<file path="config.mk">
export PLATFORM = asap7
export DESIGN_NAME = if_fetch_ctrl
export DESIGN_NICKNAME = d
export VERILOG_FILES = /design/src/rtl/if_pkg.sv /design/src/rtl/redirect_buffer.sv /design/src/rtl/if_fetch_ctrl.sv
export SDC_FILE = /design/constraint.sdc
export NUM_CORES = 1
export LEC_CHECK = 0
export BUFFER_PORTS_ARGS = -buffer_cell BUFx2_ASAP7_75t_R
export CAP_MARGIN = 25
export CORE_MARGIN = 2
export CORE_UTILIZATION = 35
export CORNER = BC
export CTS_BUF_LIST = BUFx2_ASAP7_75t_R
export DETAILED_ROUTE_END_ITERATION = 16
export GPL_ROUTABILITY_DRIVEN = 0
export HOLD_SLACK_MARGIN = 6.0
export SYNTH_ARGS = -nofsm -noshare
export SYNTH_HDL_FRONTEND = slang
export SYNTH_HIERARCHICAL = 1
export SYNTH_MINIMUM_KEEP_SIZE = 0
export SYNTH_SLANG_ARGS = --single-unit
</file>
<file path="constraint.sdc">
# times in ps, capacitances in fF
create_clock -name CLK -period 250 [get_ports CLK]
set_input_delay 0 -clock CLK [delete_from_list [all_inputs] [get_ports CLK]]
set_output_delay 0 -clock CLK [all_outputs]
set_load 2 [all_outputs]
</file>
<file path="src/rtl/if_pkg.sv">
// ----------------------------------------------------------------------------
// if_pkg
//   Shared definitions for the instruction-fetch control slice.
//   - S_INIT / S_FETCH / S_WAIT encodings of the fetch sequencer (2 bits)
//   - fetch_state_e: enum built on those encodings
//   - RESET_PC_DEFAULT: default PC loaded while the sequencer is initialising
// ----------------------------------------------------------------------------
package if_pkg;

  localparam logic [1:0] S_INIT_ENC  = 2'd0;
  localparam logic [1:0] S_FETCH_ENC = 2'd1;
  localparam logic [1:0] S_WAIT_ENC  = 2'd2;

  typedef enum logic [1:0] {
    S_INIT  = S_INIT_ENC,
    S_FETCH = S_FETCH_ENC,
    S_WAIT  = S_WAIT_ENC
  } fetch_state_e;

  localparam logic [31:0] RESET_PC_DEFAULT = 32'h0000_0000;

endpackage

</file>
<file path="src/rtl/redirect_buffer.sv">
// ----------------------------------------------------------------------------
// redirect_buffer
//   Holds one branch/jump redirect that arrived while a fetch was still
//   outstanding, so it can be applied when that fetch completes.
//   Ports:
//     CLK         in   1      clock
//     Reset       in   1      synchronous, active-high reset
//     set         in   1      capture d and raise pend
//     clr         in   1      drop the buffered redirect (wins over set)
//     d           in   WIDTH  redirect target to capture
//     pend        out  1      a redirect is buffered
//     pend_target out  WIDTH  buffered redirect target
// ----------------------------------------------------------------------------
module redirect_buffer
  import if_pkg::*;
#(
  parameter int WIDTH = 32
) (
  input  logic             CLK,
  input  logic             Reset,
  input  logic             set,
  input  logic             clr,
  input  logic [WIDTH-1:0] d,
  output logic             pend,
  output logic [WIDTH-1:0] pend_target
);

  // NOTE: sequential state uses non-blocking assignments so every register
  // samples pre-edge values regardless of block evaluation order.
  always_ff @(posedge CLK) begin
    if (Reset) begin
      // NOTE: the target register is reset too, so a stale address can never
      // be observed even though pend already qualifies it.
      pend        <= 1'b0;
      pend_target <= '0;
    end else if (clr) begin
      pend        <= 1'b0;
    end else if (set) begin
      pend        <= 1'b1;
      pend_target <= d;
    end
  end

endmodule

</file>
<file path="src/rtl/if_fetch_ctrl.sv">
// ----------------------------------------------------------------------------
// if_fetch_ctrl
//   Sequences the IF stage against a variable-latency instruction memory:
//   decides each cycle whether the PC advances, holds or is redirected,
//   buffers a redirect that arrives mid-fetch, and drives IF/ID hold/flush.
//   Ports:
//     CLK              in   1      clock
//     Reset            in   1      synchronous, active-high reset
//     Imem_Ready       in   1      instruction memory completes the fetch
//     Hazard_Stall     in   1      load-use stall request from ID
//     Branch           in   1      EX holds a conditional branch
//     Zero             in   1      ALU zero flag for that branch
//     Jump             in   1      EX holds an unconditional jump
//     Target           in   WIDTH  branch/jump target
//     nextPc           in   WIDTH  PC+4 from the IF adder
//     PC_i             out  WIDTH  value loaded by the PC register
//     PC_Hold          out  1      PC register keeps its value
//     Imem_Req         out  1      fetch request
//     IF_ID_Hold       out  1      IF/ID keeps its value
//     IF_ID_Flush      out  1      IF/ID loads a bubble (wins over hold)
//     Redirect_Pending out  1      a buffered redirect is waiting
// ----------------------------------------------------------------------------
module if_fetch_ctrl
  import if_pkg::*;
#(
  parameter int               WIDTH             = 32,
  parameter logic [WIDTH-1:0] RESET_PC          = WIDTH'(RESET_PC_DEFAULT),
  parameter int               RESET_HOLD_CYCLES = 2
) (
  input  logic             CLK,
  input  logic             Reset,
  input  logic             Imem_Ready,
  input  logic             Hazard_Stall,
  input  logic             Branch,
  input  logic             Zero,
  input  logic             Jump,
  input  logic [WIDTH-1:0] Target,
  input  logic [WIDTH-1:0] nextPc,
  output logic [WIDTH-1:0] PC_i,
  output logic             PC_Hold,
  output logic             Imem_Req,
  output logic             IF_ID_Hold,
  output logic             IF_ID_Flush,
  output logic             Redirect_Pending
);

  localparam int CNT_W = $clog2(RESET_HOLD_CYCLES + 1);
  localparam logic [CNT_W-1:0] CNT_LAST = CNT_W'(RESET_HOLD_CYCLES - 1);

  fetch_state_e     state;
  logic [CNT_W-1:0] hold_cnt;

  logic             take;
  logic             done;
  logic             pend;
  logic [WIDTH-1:0] pend_target;
  logic             buf_set;
  logic             buf_clr;

  assign take = Jump | (Branch & Zero);
  assign done = Imem_Req & Imem_Ready;

  assign Redirect_Pending = pend;

  redirect_buffer #(.WIDTH(WIDTH)) u_redirect_buffer (
    .CLK         (CLK),
    .Reset       (Reset),
    .set         (buf_set),
    .clr         (buf_clr),
    .d           (Target),
    .pend        (pend),
    .pend_target (pend_target)
  );

  // Sequencer: S_INIT for RESET_HOLD_CYCLES cycles, then S_FETCH/S_WAIT
  // tracking whether the outstanding fetch completed this cycle.
  always_ff @(posedge CLK) begin
    if (Reset) begin
      state    <= S_INIT;
      hold_cnt <= '0;
    end else begin
      case (state)
        S_INIT: begin
          if (hold_cnt == CNT_LAST) begin
            state <= S_FETCH;
          end else begin
            hold_cnt <= hold_cnt + 1'b1;
          end
        end
        S_FETCH, S_WAIT: state <= Imem_Ready ? S_FETCH : S_WAIT;
        default:         state <= S_INIT;
      endcase
    end
  end

  // Output mux. Priority inside a fetch: redirect > stall > memory wait.
  always_comb begin
    // NOTE: every output gets a default first so no path leaves a value
    // unassigned, which would otherwise infer a latch.
    PC_i        = nextPc;
    PC_Hold     = 1'b1;
    Imem_Req    = 1'b0;
    IF_ID_Hold  = 1'b0;
    IF_ID_Flush = 1'b0;
    buf_set     = 1'b0;
    buf_clr     = 1'b0;

    if (state == S_FETCH || state == S_WAIT) begin
      Imem_Req = 1'b1;
      if (Imem_Ready) begin
        if (pend || take) begin
          // Returning instruction is wrong-path: drop it and steer the PC.
          // The buffered (older) redirect outranks a fresh one.
          PC_Hold     = 1'b0;
          PC_i        = pend ? pend_target : Target;
          IF_ID_Flush = 1'b1;
          buf_clr     = 1'b1;
        end else if (Hazard_Stall) begin
          // Keep the PC so the returned instruction is fetched again.
          IF_ID_Hold = 1'b1;
        end else begin
          PC_Hold = 1'b0;
        end
      end else begin
        // Only the first redirect seen while waiting is kept.
        buf_set = take & ~pend;
        if (take || pend) begin
          IF_ID_Flush = 1'b1;
        end else if (Hazard_Stall) begin
          IF_ID_Hold = 1'b1;
        end else begin
          IF_ID_Flush = 1'b1;
        end
      end
    end else begin
      // S_INIT (and any illegal encoding): load RESET_PC, keep IF/ID empty.
      PC_Hold     = 1'b0;
      PC_i        = RESET_PC;
      IF_ID_Flush = 1'b1;
    end
  end

endmodule
</file>
* Word-level counts from Yosys, hierarchy flattened
Index checks and enable logic that the tools add are counted.
** Storage, ports and cells
- Latch bits :: 0
- Logic and storage cells :: 44
- Memories :: 0
- Register bits after elaboration :: 37
- Input port bits :: 71
- ROM bits :: 0
- Memory bits (writable) :: 0
** Cells by class
- Magnitude comparators :: 0
- Add/sub/neg operators :: 1
- Reductions and logical operators :: 7
- Eq/ne operators :: 4
- Bitwise gates (word level) :: 6
- Shift operators :: 0
- Multiply operators :: 0
- Divide/modulo/power cells :: 0
- Muxes and demuxes :: 22
** Operator list (number)
- 32-bit two-way mux :: 4
- 1-bit two-way mux :: 15
- 2-bit by 1-bit equality test with 1-bit output, second input constant :: 2
- 2-bit two-way mux :: 2
- 2-bit case mux with 2 select lines :: 1
- 2-bit AND reduction :: 2
- 2-bit OR reduction :: 2
- 1-bit inverter :: 3
- 2-bit by 1-bit adder with 2-bit output, second input constant :: 1
- 1-bit AND :: 2
- 2-bit equality test, second input constant :: 1
- 2-bit logical NOT :: 1
- 1-bit logical OR :: 2
- 2-bit != test, second input constant :: 1
- 1-bit OR :: 1

* Logic depth before layout (Yosys ltp)
Gate-level depths: netlist (run 1).
- Depth after elaboration :: 8
- Mapped depth :: 8

* Cells and area by module
Netlist (run 1), hierarchy kept.
** Modules (own cells, without submodules)
- redirect_buffer :: cells an instance 148, instances 1, area each 19.246 sq um
- if_fetch_ctrl :: cells an instance 181, instances 1, area each 17.671 sq um

* Least setup slack after synthesis (run 1)
OpenSTA, ideal clock, no wires.
- Path type :: register to register
- Start point :: register state[0]
- End point :: register u_redirect_buffer.pend_target[31]
- Required time :: 239.9 ps
- Slack :: 26.8 ps
- Data arrival time :: 213.1 ps
- Cell stages (with the launch flop) :: 9
- Setup time :: 10.1 ps
- Cell sequence :: DFFHQNx1 > XNOR2x2 > INVx3 > BUFx6f > AND4x1 > INVx3 > BUFx6f > OR3x1 > OA211x2
** RTL lines
- from (decl) :: RTL line if_fetch_ctrl.sv:50 : fetch_state_e state;
- from (signal assigned) :: RTL line if_fetch_ctrl.sv:90 : S_FETCH, S_WAIT: state <= Imem_Ready ? S_FETCH : S_WAIT;
- 2-bit by 1-bit equality test with 1-bit output or 2-bit equality test (tied branches) :: RTL line if_fetch_ctrl.sv:108 : if (state == S_FETCH || state == S_WAIT) begin
- 1-bit logical OR * :: RTL line if_fetch_ctrl.sv:108
- 1-bit two-way mux * :: RTL line if_fetch_ctrl.sv:108
- via buf_set :: RTL line if_fetch_ctrl.sv:57 : logic buf_set;
- 2-bit AND reduction (no line) *
- to (signal assigned) :: RTL line redirect_buffer.sv:35 : pend_target <= '0;
- to (signal assigned) :: RTL line redirect_buffer.sv:40 : pend_target <= d;
- to (decl) :: RTL line redirect_buffer.sv:25 : output logic [WIDTH-1:0] pend_target
Mark *: on every way through the listed nets, which the timed path passes. The rest lies on a longest branch.
A chain may end at the register's enable or synchronous reset.

* Final worst setup path (run 1)
- Start point :: register state[0]
- End point :: register u_redirect_buffer.pend_target[28]
The elaborated chain is that of the path after synthesis.

==> impl_results.md, run 1 <==
- CTS clk-pin slew, worst paths: 29 ps
- Critical path data required time: 282 ps
- Critical path's top delay family: simple AND/OR/NAND/NOR gates
- Setup-failing EPs final: 0
- Finished Cell Area: 48.04 um^2
- Number of global-route vias before repair: 3269
- Crit Path Max Fanout: 31
- FF+latch area: 10.79 um^2
- Max Slew Vio Count: 0
- DP Cell Count: 485
- Die height: 14.27 um
- Top Ports: 108
- Total global-route track usage: 0.06027
- Worst slew pin tran: 144.4 ps
- M4 Use GR: 0.02669
- Synthesis-to-layout area growth: 30.13%
- M2 GRT Util: 0.1289
- Buffers & Inverters on Critical Path: 1
- CP endpoint kind: register
- Cell accounting for the most synthesized area: DFFHQNx1
- Mapped cell area: 36.92 um^2
- Synthesis Warnings: 33
- Maximum VDD drop: 0.002985 V
- Via count: 3483
- M3 Use GR: 0.1150
- Share of layout cells above drive strength 1: 0.5852
- Fmax: 4257 MHz
- Crit path time final: 234.9 ps
- Layout Utilization: 0.4712
- Fin crit share: 0.9396
- Post-placement worst setup slack: 15.94 ps
- GRT Residual Overflow: 0
- Commonest non-fill, non-tap cell in the layout: BUFx2
- Core Area: 102.0 um^2
- Synthesized instance count: 329
- Dpl hpwl: 752.8 um
- Critical path class: reg2reg
- Final WL: 1.077 mm
- Die width: 14.27 um
- Port Buf Inserts: 107
- Final Power: 0.6236 mW
- Final hold violations: 0
- TritonRoute pass-1 iters: 3
- CP startpoint kind: register
- # diodes: 0
- Seq/Total Area, Yosys: 0.2923
- Multi-input logic area: 21.33 um^2
- Synth area leaders: DFFHQNx1, OA211x2, AO21x1
- Pin count of the biggest net entering global routing: 38
- DRC errors left: 0
- CTS Buffer Depth: 2
- Slowest CP cell: DFFHQNx1
- # Max-Cap Violations: 0
- P_leak: 30.03 nW
- CTS tree: built
- Syn avg cell area: 0.1122 um^2
- CTS buffer count: 5
- Post-synth cell types: 20
- Power Density: 12980 nW/um^2
- Die Area: 203.6 um^2
- Row cnt: 37
- Mapped Nets: 400
- Worst-Skew Late Latency: 39 ps
- Remaining antenna violation count after routing: 0
- Worst Hold Class: in2reg
- Root buf cell: BUFx2
- Worst path arrival time: 267 ps
- Global route hottest layer: M2
- First-pass GRT wire length: 1.659 mm
- Crit-path max cell delay: 54 ps
- Slew HR: 0.5487
- Routed WL per cell: 2.024 um
- Fillers: 586
- Worst Skew: 3.245 ps
- Drt initial violations: 113
- Vias/cell: 6.547
- Min Hold Slack: 7.565 ps
- Outcome: complete, no violations
- Final TNS setup: 0 ps
- Final Worst Setup Slack: 15.11 ps
- DP Area: 44.56 um^2
- Yosys top cell area share: 0.2923
- Fin nets: 528
- RSZ-0062 raised after global routing: no
- Yosys reg bits: 37
- Postcts setup bufs: 0
- Critical path cell sequence: XNOR2x2 > INVx3 > AND4x1 > AND2x2 > OA211x2
- CTS Sinks: 37
- CTS H-tree lvls: 2
- Post-route insts no fill: 532
- Most frequent cells in the layout: BUFx2, AO21x1, OA211x2
- Initial core utilization: 0.3621
-- where the power goes --
group	switching (mW)	internal, mW
registers	0.00698	0.250
clock network	0.0803	0.0324
logic	0.121	0.133
-- worst min-delay path: cells and delay by family --
family / cells / cell delay (ps)
AO/OA/AOI/OAI: 1 / 16
buffers and inverters: 2 / 22
AND/OR/NAND/NOR: 1 / 10
-- state kept, by name, summed over array words and instances, names as in the netlist --
register                       count
state                              2
u_redirect_buffer/pend             1
hold_cnt                           2
u_redirect_buffer/pend_target     32
-- cells in the mapped netlist, drive strengths merged --
library cell / count
AND4: 1
OAI21: 1
OR3: 35
AO211: 1
NOR2: 2
OA21: 3
NAND2: 3
BUF: 31
DFFHQN: 37
XNOR2: 1
INV: 45
AND2: 33
AND3: 4
AO21: 66
OA211: 66
-- final cells by class --
type	count	area share
Sequential cell	37	0.2246
Multi-Input combinational cell	217	0.4440
Timing Repair Buffer	151	0.2322
Tap cell	74	0.04492
Clock buffer	5	0.007587
Clock inverter	3	0.004249
Inverter	45	0.04249
-- worst paths after layout --
path                                  from                                        endpoint  slack (ps)  depth (start not counted)
setup / recovery     state[0]$_SDFFE_PP0P_  u_redirect_buffer/pend_target[28]$_SDFFE_PP0P_          15                          5
hold / removal                  Target[20]  u_redirect_buffer/pend_target[20]$_SDFFE_PP0P_           8                          4
setup reg to reg     state[0]$_SDFFE_PP0P_  u_redirect_buffer/pend_target[28]$_SDFFE_PP0P_          15                          5
hold reg to reg   hold_cnt[0]$_SDFFE_PP0P_                        hold_cnt[0]$_SDFFE_PP0P_          51                          2
-- layer usage --
metal / part of all wire / wire, um / vias to the layer above
M1: - / - / 1412
M2: 0.39 / 422 / 1795
M3: 0.46 / 492 / 204
M4: 0.086 / 93 / 72
M5: 0.064 / 69 / 0
M6: 0 / 0 / 0
M7: 0 / 0 / -
-- logic make-up after synthesis --
logic type      synth area share
simple gates              0.1868
compound gates            0.3827
flops                     0.2923
buf+inv                   0.1339
xor+xnor                0.004344
-- timing repair --
| action | CTS | global route |
|---|---|---|
| hold buffers | 38 | 0 |
| endpoints found under the hold margin | 36 | 0 |
| gates resized for setup | 0 | 1 |
| endpoints found under the setup margin | 0 | 32 |
No activity file was read; power rests on OpenSTA's default activity.
==> run 2, diff against run 1 <==
--- a/config.mk
+++ b/config.mk
@@ -14,6 +14,8 @@
 export DETAILED_ROUTE_END_ITERATION = 16
 export GPL_ROUTABILITY_DRIVEN = 0
 export HOLD_SLACK_MARGIN = 6.0
+export MAX_ROUTING_LAYER = M5
+export SLEW_MARGIN = 5
 export SYNTH_ARGS = -nofsm -noshare
 export SYNTH_HDL_FRONTEND = slang
 export SYNTH_HIERARCHICAL = 1
==> run 2 against run 1 <==
  * Clock-buffer cell count up 1
  * Highest routed layer unchanged
  * Non-clock buffer count unchanged
  * Worst hold slack better by 0.97 ps
  * Setup slack worse by 4.8 ps
  * Total power about the same
  * Clock power about the same
==> impl_results.md, run 2 (same netlist as run 1, synthesis figures left out) <==
- Share of layout cells above drive strength 1: 0.5852
- Final WL: 1.073 mm
- Root buf cell: BUFx2
- Max Slew Vio Count: 0
- CTS H-tree lvls: 2
- Outcome: complete, no violations
- RSZ-0062 raised after global routing: no
- GRT Residual Overflow: 0
- Worst slew pin tran: 140.6 ps
- Worst path arrival time: 271 ps
- CP startpoint kind: register
- Number of global-route vias before repair: 3364
- WHS Path Cells: 4
- Crit Path Max Fanout: 31
- Routed WL per cell: 2.017 um
- Postcts setup bufs: 0
- Remaining antenna violation count after routing: 0
- Vias/cell: 6.451
- Biggest register: u_redirect_buffer/pend_target
- Synthesis-to-layout area growth: 30.13%
- Fin crit share: 0.9588
- Top flop regs: u_redirect_buffer/pend_target (32), hold_cnt (2), state (2)
- Die height: 14.27 um
- Top Ports: 108
- CTS clk-pin slew, worst paths: 26 ps
- Largest register FFs: 32
- Port Buf Inserts: 107
- Core Area: 102.0 um^2
- Crit path time final: 239.7 ps
- Crit path launch: state[0]$_SDFFE_PP0P_
- CTS tree: built
- CTS buffer count: 5
- Slowest CP cell: DFFHQNx1
- Final TNS setup: 0 ps
- Pin count of the biggest net entering global routing: 38
- Hold wc startpoint: Target[29]
- Critical path data required time: 281 ps
- CTS Sinks: 37
- CTS Buffer Depth: 2
- DRC errors left: 0
- Fmax: 4172 MHz
- Slew HR: 0.5605
- Setup-failing EPs final: 0
- Via count: 3432
- R2R depth: 5
- First-pass GRT wire length: 1.645 mm
- Row cnt: 37
- Commonest non-fill, non-tap cell in the layout: BUFx2
- Most frequent cells in the layout: BUFx2, AO21x1, OA211x2
- Dpl hpwl: 763.6 um
- Worst Skew: 3.588 ps
- # Max-Cap Violations: 0
- Drt initial violations: 87
- TritonRoute pass-1 iters: 4
- Critical path class: reg2reg
- Worst-Skew Late Latency: 39 ps
- Final Power: 0.6237 mW
- FF-to-FF Start: state[0]$_SDFFE_PP0P_
- Total global-route track usage: 0.07880
- Fin nets: 528
- CP endpoint kind: register
- Final hold violations: 0
- Fillers: 615
- Worst Hold Class: in2reg
- Die Area: 203.6 um^2
- Maximum VDD drop: 0.003463 V
- Critical path cell sequence: XNOR2x2 > INVx3 > AND4x1 > AND2x2 > OA211x2
- Crit-path max cell delay: 54 ps
- Initial core utilization: 0.3621
- # diodes: 0
- Power Density: 12980 nW/um^2
- Die width: 14.27 um
- P_leak: 30.03 nW
## run 2: changes by cell type in the layout (fill, tap and decap cells not counted), sizes merged
| cell | change |
|---|---|
| BUF | +1 |
| INV | -1 |
## run 2: area by class of cell
type	instances	area, um^2	area share
Multi-Input combinational cell	217	21.33	0.4440
Timing Repair Buffer	151	11.15	0.2322
Sequential cell	37	10.79	0.2246
Tap cell	74	2.158	0.04492
Inverter	45	2.041	0.04249
Clock buffer	6	0.4374	0.009105
Clock inverter	2	0.1312	0.002731
## run 2: layer usage
| layer | vias up | wire length, um | track usage | share of wire |
|---|---|---|---|---|
| M7 | - | 0 | - | 0 |
| M6 | 0 | 0 | - | 0 |
| M5 | 0 | 83 | 0.03195 | 0.077 |
| M4 | 74 | 85 | 0.02442 | 0.079 |
| M3 | 180 | 485 | 0.1171 | 0.45 |
| M2 | 1766 | 419 | 0.1231 | 0.39 |
| M1 | 1412 | - | - | - |
## run 2: metrics by stage
stage          setup WS [ps]  cell area, um^2  hold slack [ps]  cells  utilization
2_1_floorplan          26.79            36.92            4.046    329            -
3_3_place_gp           18.16            44.56            19.43    485       0.4370
3_5_place_dp           15.71            44.56            18.89    485       0.4370
4_1_cts                5.520            47.90            7.671    531       0.4698
5_1_grt                6.801            48.04            7.181    532       0.4712
6_report               10.30            48.04            8.532    532       0.4712
## run 2: what timing repair did
action / 4_1_cts / 5_1_grt
gates resized for setup: 0 / 1
hold buffers: 38 / 0
setup endpoints to repair: 0 / 32
hold endpoints to repair: 36 / 0
## run 2: worst paths after layout
kind	end	slack, ps
setup / recovery	u_redirect_buffer/pend_target[28]$_SDFFE_PP0P_	10
hold / removal	u_redirect_buffer/pend_target[29]$_SDFFE_PP0P_	9
setup reg to reg	u_redirect_buffer/pend_target[28]$_SDFFE_PP0P_	10
hold reg to reg	hold_cnt[0]$_SDFFE_PP0P_	51
## run 2: critical path, delay by kind of cell (launching register included)
family	cells	cell delay [ps]
flops	1	54
buf+inv	1	16
xor+xnor	1	36
compound gates	1	32
simple gates	2	81
## run 2: power breakdown
group          internal (mW)  switching (mW)
logic                  0.133           0.121
registers              0.250         0.00694
clock network         0.0357          0.0772
==> run 3, diff against run 2 <==
--- a/config.mk
+++ b/config.mk
@@ -7,7 +7,7 @@
 export LEC_CHECK = 0
 export BUFFER_PORTS_ARGS = -buffer_cell BUFx2_ASAP7_75t_R
 export CAP_MARGIN = 25
-export CORE_MARGIN = 2
+export CORE_MARGIN = 0.5
 export CORE_UTILIZATION = 35
 export CORNER = BC
 export CTS_BUF_LIST = BUFx2_ASAP7_75t_R
==> run 3 against run 2 <==
  * Final cell count is the same
  * Die area decreased by 38%
  * Sequential share of layout area barely moved
  * Utilization barely moved
  * Combinational power hardly changed
  * Critical path type unchanged
  * Critical endpoint is now u_redirect_buffer/pend_target[30]$_SDFFE_PP0P_
  * Largest power group unchanged
==> impl_results.md, run 3 (same netlist as run 1, synthesis figures left out) <==
- Outcome: complete, no violations
- FF-to-FF Start: state[0]$_SDFFE_PP0P_
- Fmax: 4237 MHz
- Commonest non-fill, non-tap cell in the layout: BUFx2
- Top Ports: 108
- DP Cell Count: 485
- RSZ-0062 raised after global routing: no
- Setup-failing EPs final: 0
- Largest register FFs: 32
- Share of layout cells above drive strength 1: 0.5873
- Synthesis-to-layout area growth: 30.25%
- CP endpoint kind: register
- Postcts setup bufs: 0
- Routed WL per cell: 1.724 um
- Final TNS setup: 0 ps
- Number of global-route vias before repair: 3509
- Drt initial violations: 84
- Top flop regs: u_redirect_buffer/pend_target (32), hold_cnt (2), state (2)
- TritonRoute pass-1 iters: 4
- Final hold violations: 0
- Worst Skew: 3.292 ps
- Maximum VDD drop: 0.003453 V
- CP startpoint kind: register
- DP Area: 44.56 um^2
- Critical path class: reg2reg
- CTS H-tree lvls: 2
- Fillers: 597
- Crit path time final: 236.0 ps
- Remaining antenna violation count after routing: 0
- Min Hold Slack: 8.532 ps
- Pin count of the biggest net entering global routing: 39
- CTS buffer count: 5
- Dpl hpwl: 609.5 um
- CTS Buffer Depth: 2
- R2R depth: 5
- Critical path data required time: 281 ps
- Hold wc startpoint: Target[20]
- Post-placement worst setup slack: 15.28 ps
- Row cnt: 37
- Fin crit share: 0.9441
- Die height: 11.27 um
- Final Worst Setup Slack: 13.98 ps
- # diodes: 0
- Fin nets: 528
- CTS Sinks: 37
- # Max-Cap Violations: 0
- Port Buf Inserts: 107
- Power Density: 12880 nW/um^2
- GRT Residual Overflow: 0
- Crit Path Max Fanout: 31
- Most frequent cells in the layout: BUFx2, AO21x1, OA211x2
- Max Slew Vio Count: 0
- R2R setup slack: 14 ps
- Worst slew pin tran: 138.8 ps
- Initial core utilization: 0.3621
- Layout Utilization: 0.4716
- Die width: 11.27 um
- Post-route insts no fill: 532
- Die Area: 127.0 um^2
- First-pass GRT wire length: 1.475 mm
- Core Area: 102.0 um^2
- Via count: 3465
- CP endpoint: u_redirect_buffer/pend_target[30]$_SDFFE_PP0P_
- Worst path arrival time: 267 ps
- Critical R2R Capture: u_redirect_buffer/pend_target[30]$_SDFFE_PP0P_
- Finished Cell Area: 48.08 um^2
- Crit path launch: state[0]$_SDFFE_PP0P_
- Slew HR: 0.5663
- DRC errors left: 0
- Vias/cell: 6.513
- Final Power: 0.6193 mW
- Worst Hold Class: in2reg
- Worst-Skew Late Latency: 39 ps
- Final WL: 917 um
- Root buf cell: BUFx2
- P_leak: 30.10 nW
- CTS tree: built
- Biggest register: u_redirect_buffer/pend_target
- CTS clk-pin slew, worst paths: 27 ps
- Total global-route track usage: 0.1157
[run 3: cell types whose count changed in the layout (fill, tap and decap cells not counted)]
cell    previous run  this run
INVx1             42        41
BUFx6f             1         0
BUFx10             0         1
INVx2              2         5
INVx3              3         2
BUFx2            151       150
[run 3: how the worst min path moves through the flow]
stage | to | depth (start not counted)
after floorplan | state[1]$_SDFFE_PP0P_ | 2
after global placement | state[1]$_SDFFE_PP0P_ | 3
after detailed placement | state[1]$_SDFFE_PP0P_ | 3
after CTS | u_redirect_buffer/pend_target[6]$_SDFFE_PP0P_ | 4
after global routing | u_redirect_buffer/pend_target[6]$_SDFFE_PP0P_ | 4
final | u_redirect_buffer/pend_target[20]$_SDFFE_PP0P_ | 4
[run 3: what timing repair did]
| action | CTS | global route |
|---|---|---|
| cloned | 1 | 0 |
| hold buffers | 38 | 0 |
| hold endpoints to repair | 36 | 0 |
| gates resized for setup | 1 | 2 |
| pin swaps | 0 | 0 |
| endpoints found under the setup margin | 32 | 9 |
[run 3: per-layer routing]
layer,global-route usage,up-vias,wire (um)
M5,0.02742,0,48
M4,0.02101,73,67
M6,-,0,0
M2,0.1959,1791,363
M7,-,-,0
M3,0.1868,189,438
M1,-,1412,-
[run 3: worst max-delay path, cell delays in order (launching register included)]
cell and delay, ps:
DFFHQNx1 55, XNOR2x2 36, INVx3 18, AND4x1 35, AND2x2 48, OA211x2 31
[run 3: layout make-up]
class	count	area (um^2)	share of cell area
multi-input cells	217	21.33	0.4436
flip-flops and latches	37	10.79	0.2244
clock buffers	5	0.3645	0.007580
repair buffers	151	11.21	0.2332
clock inverters	3	0.1750	0.003639
well taps	74	2.158	0.04488
inverters	45	2.056	0.04275
[run 3: power by group]
part | switching, mW | internal (mW) | total [mW]
registers | 0.00704 | 0.250 | 0.257
logic | 0.120 | 0.134 | 0.253
clock network | 0.0778 | 0.0311 | 0.109
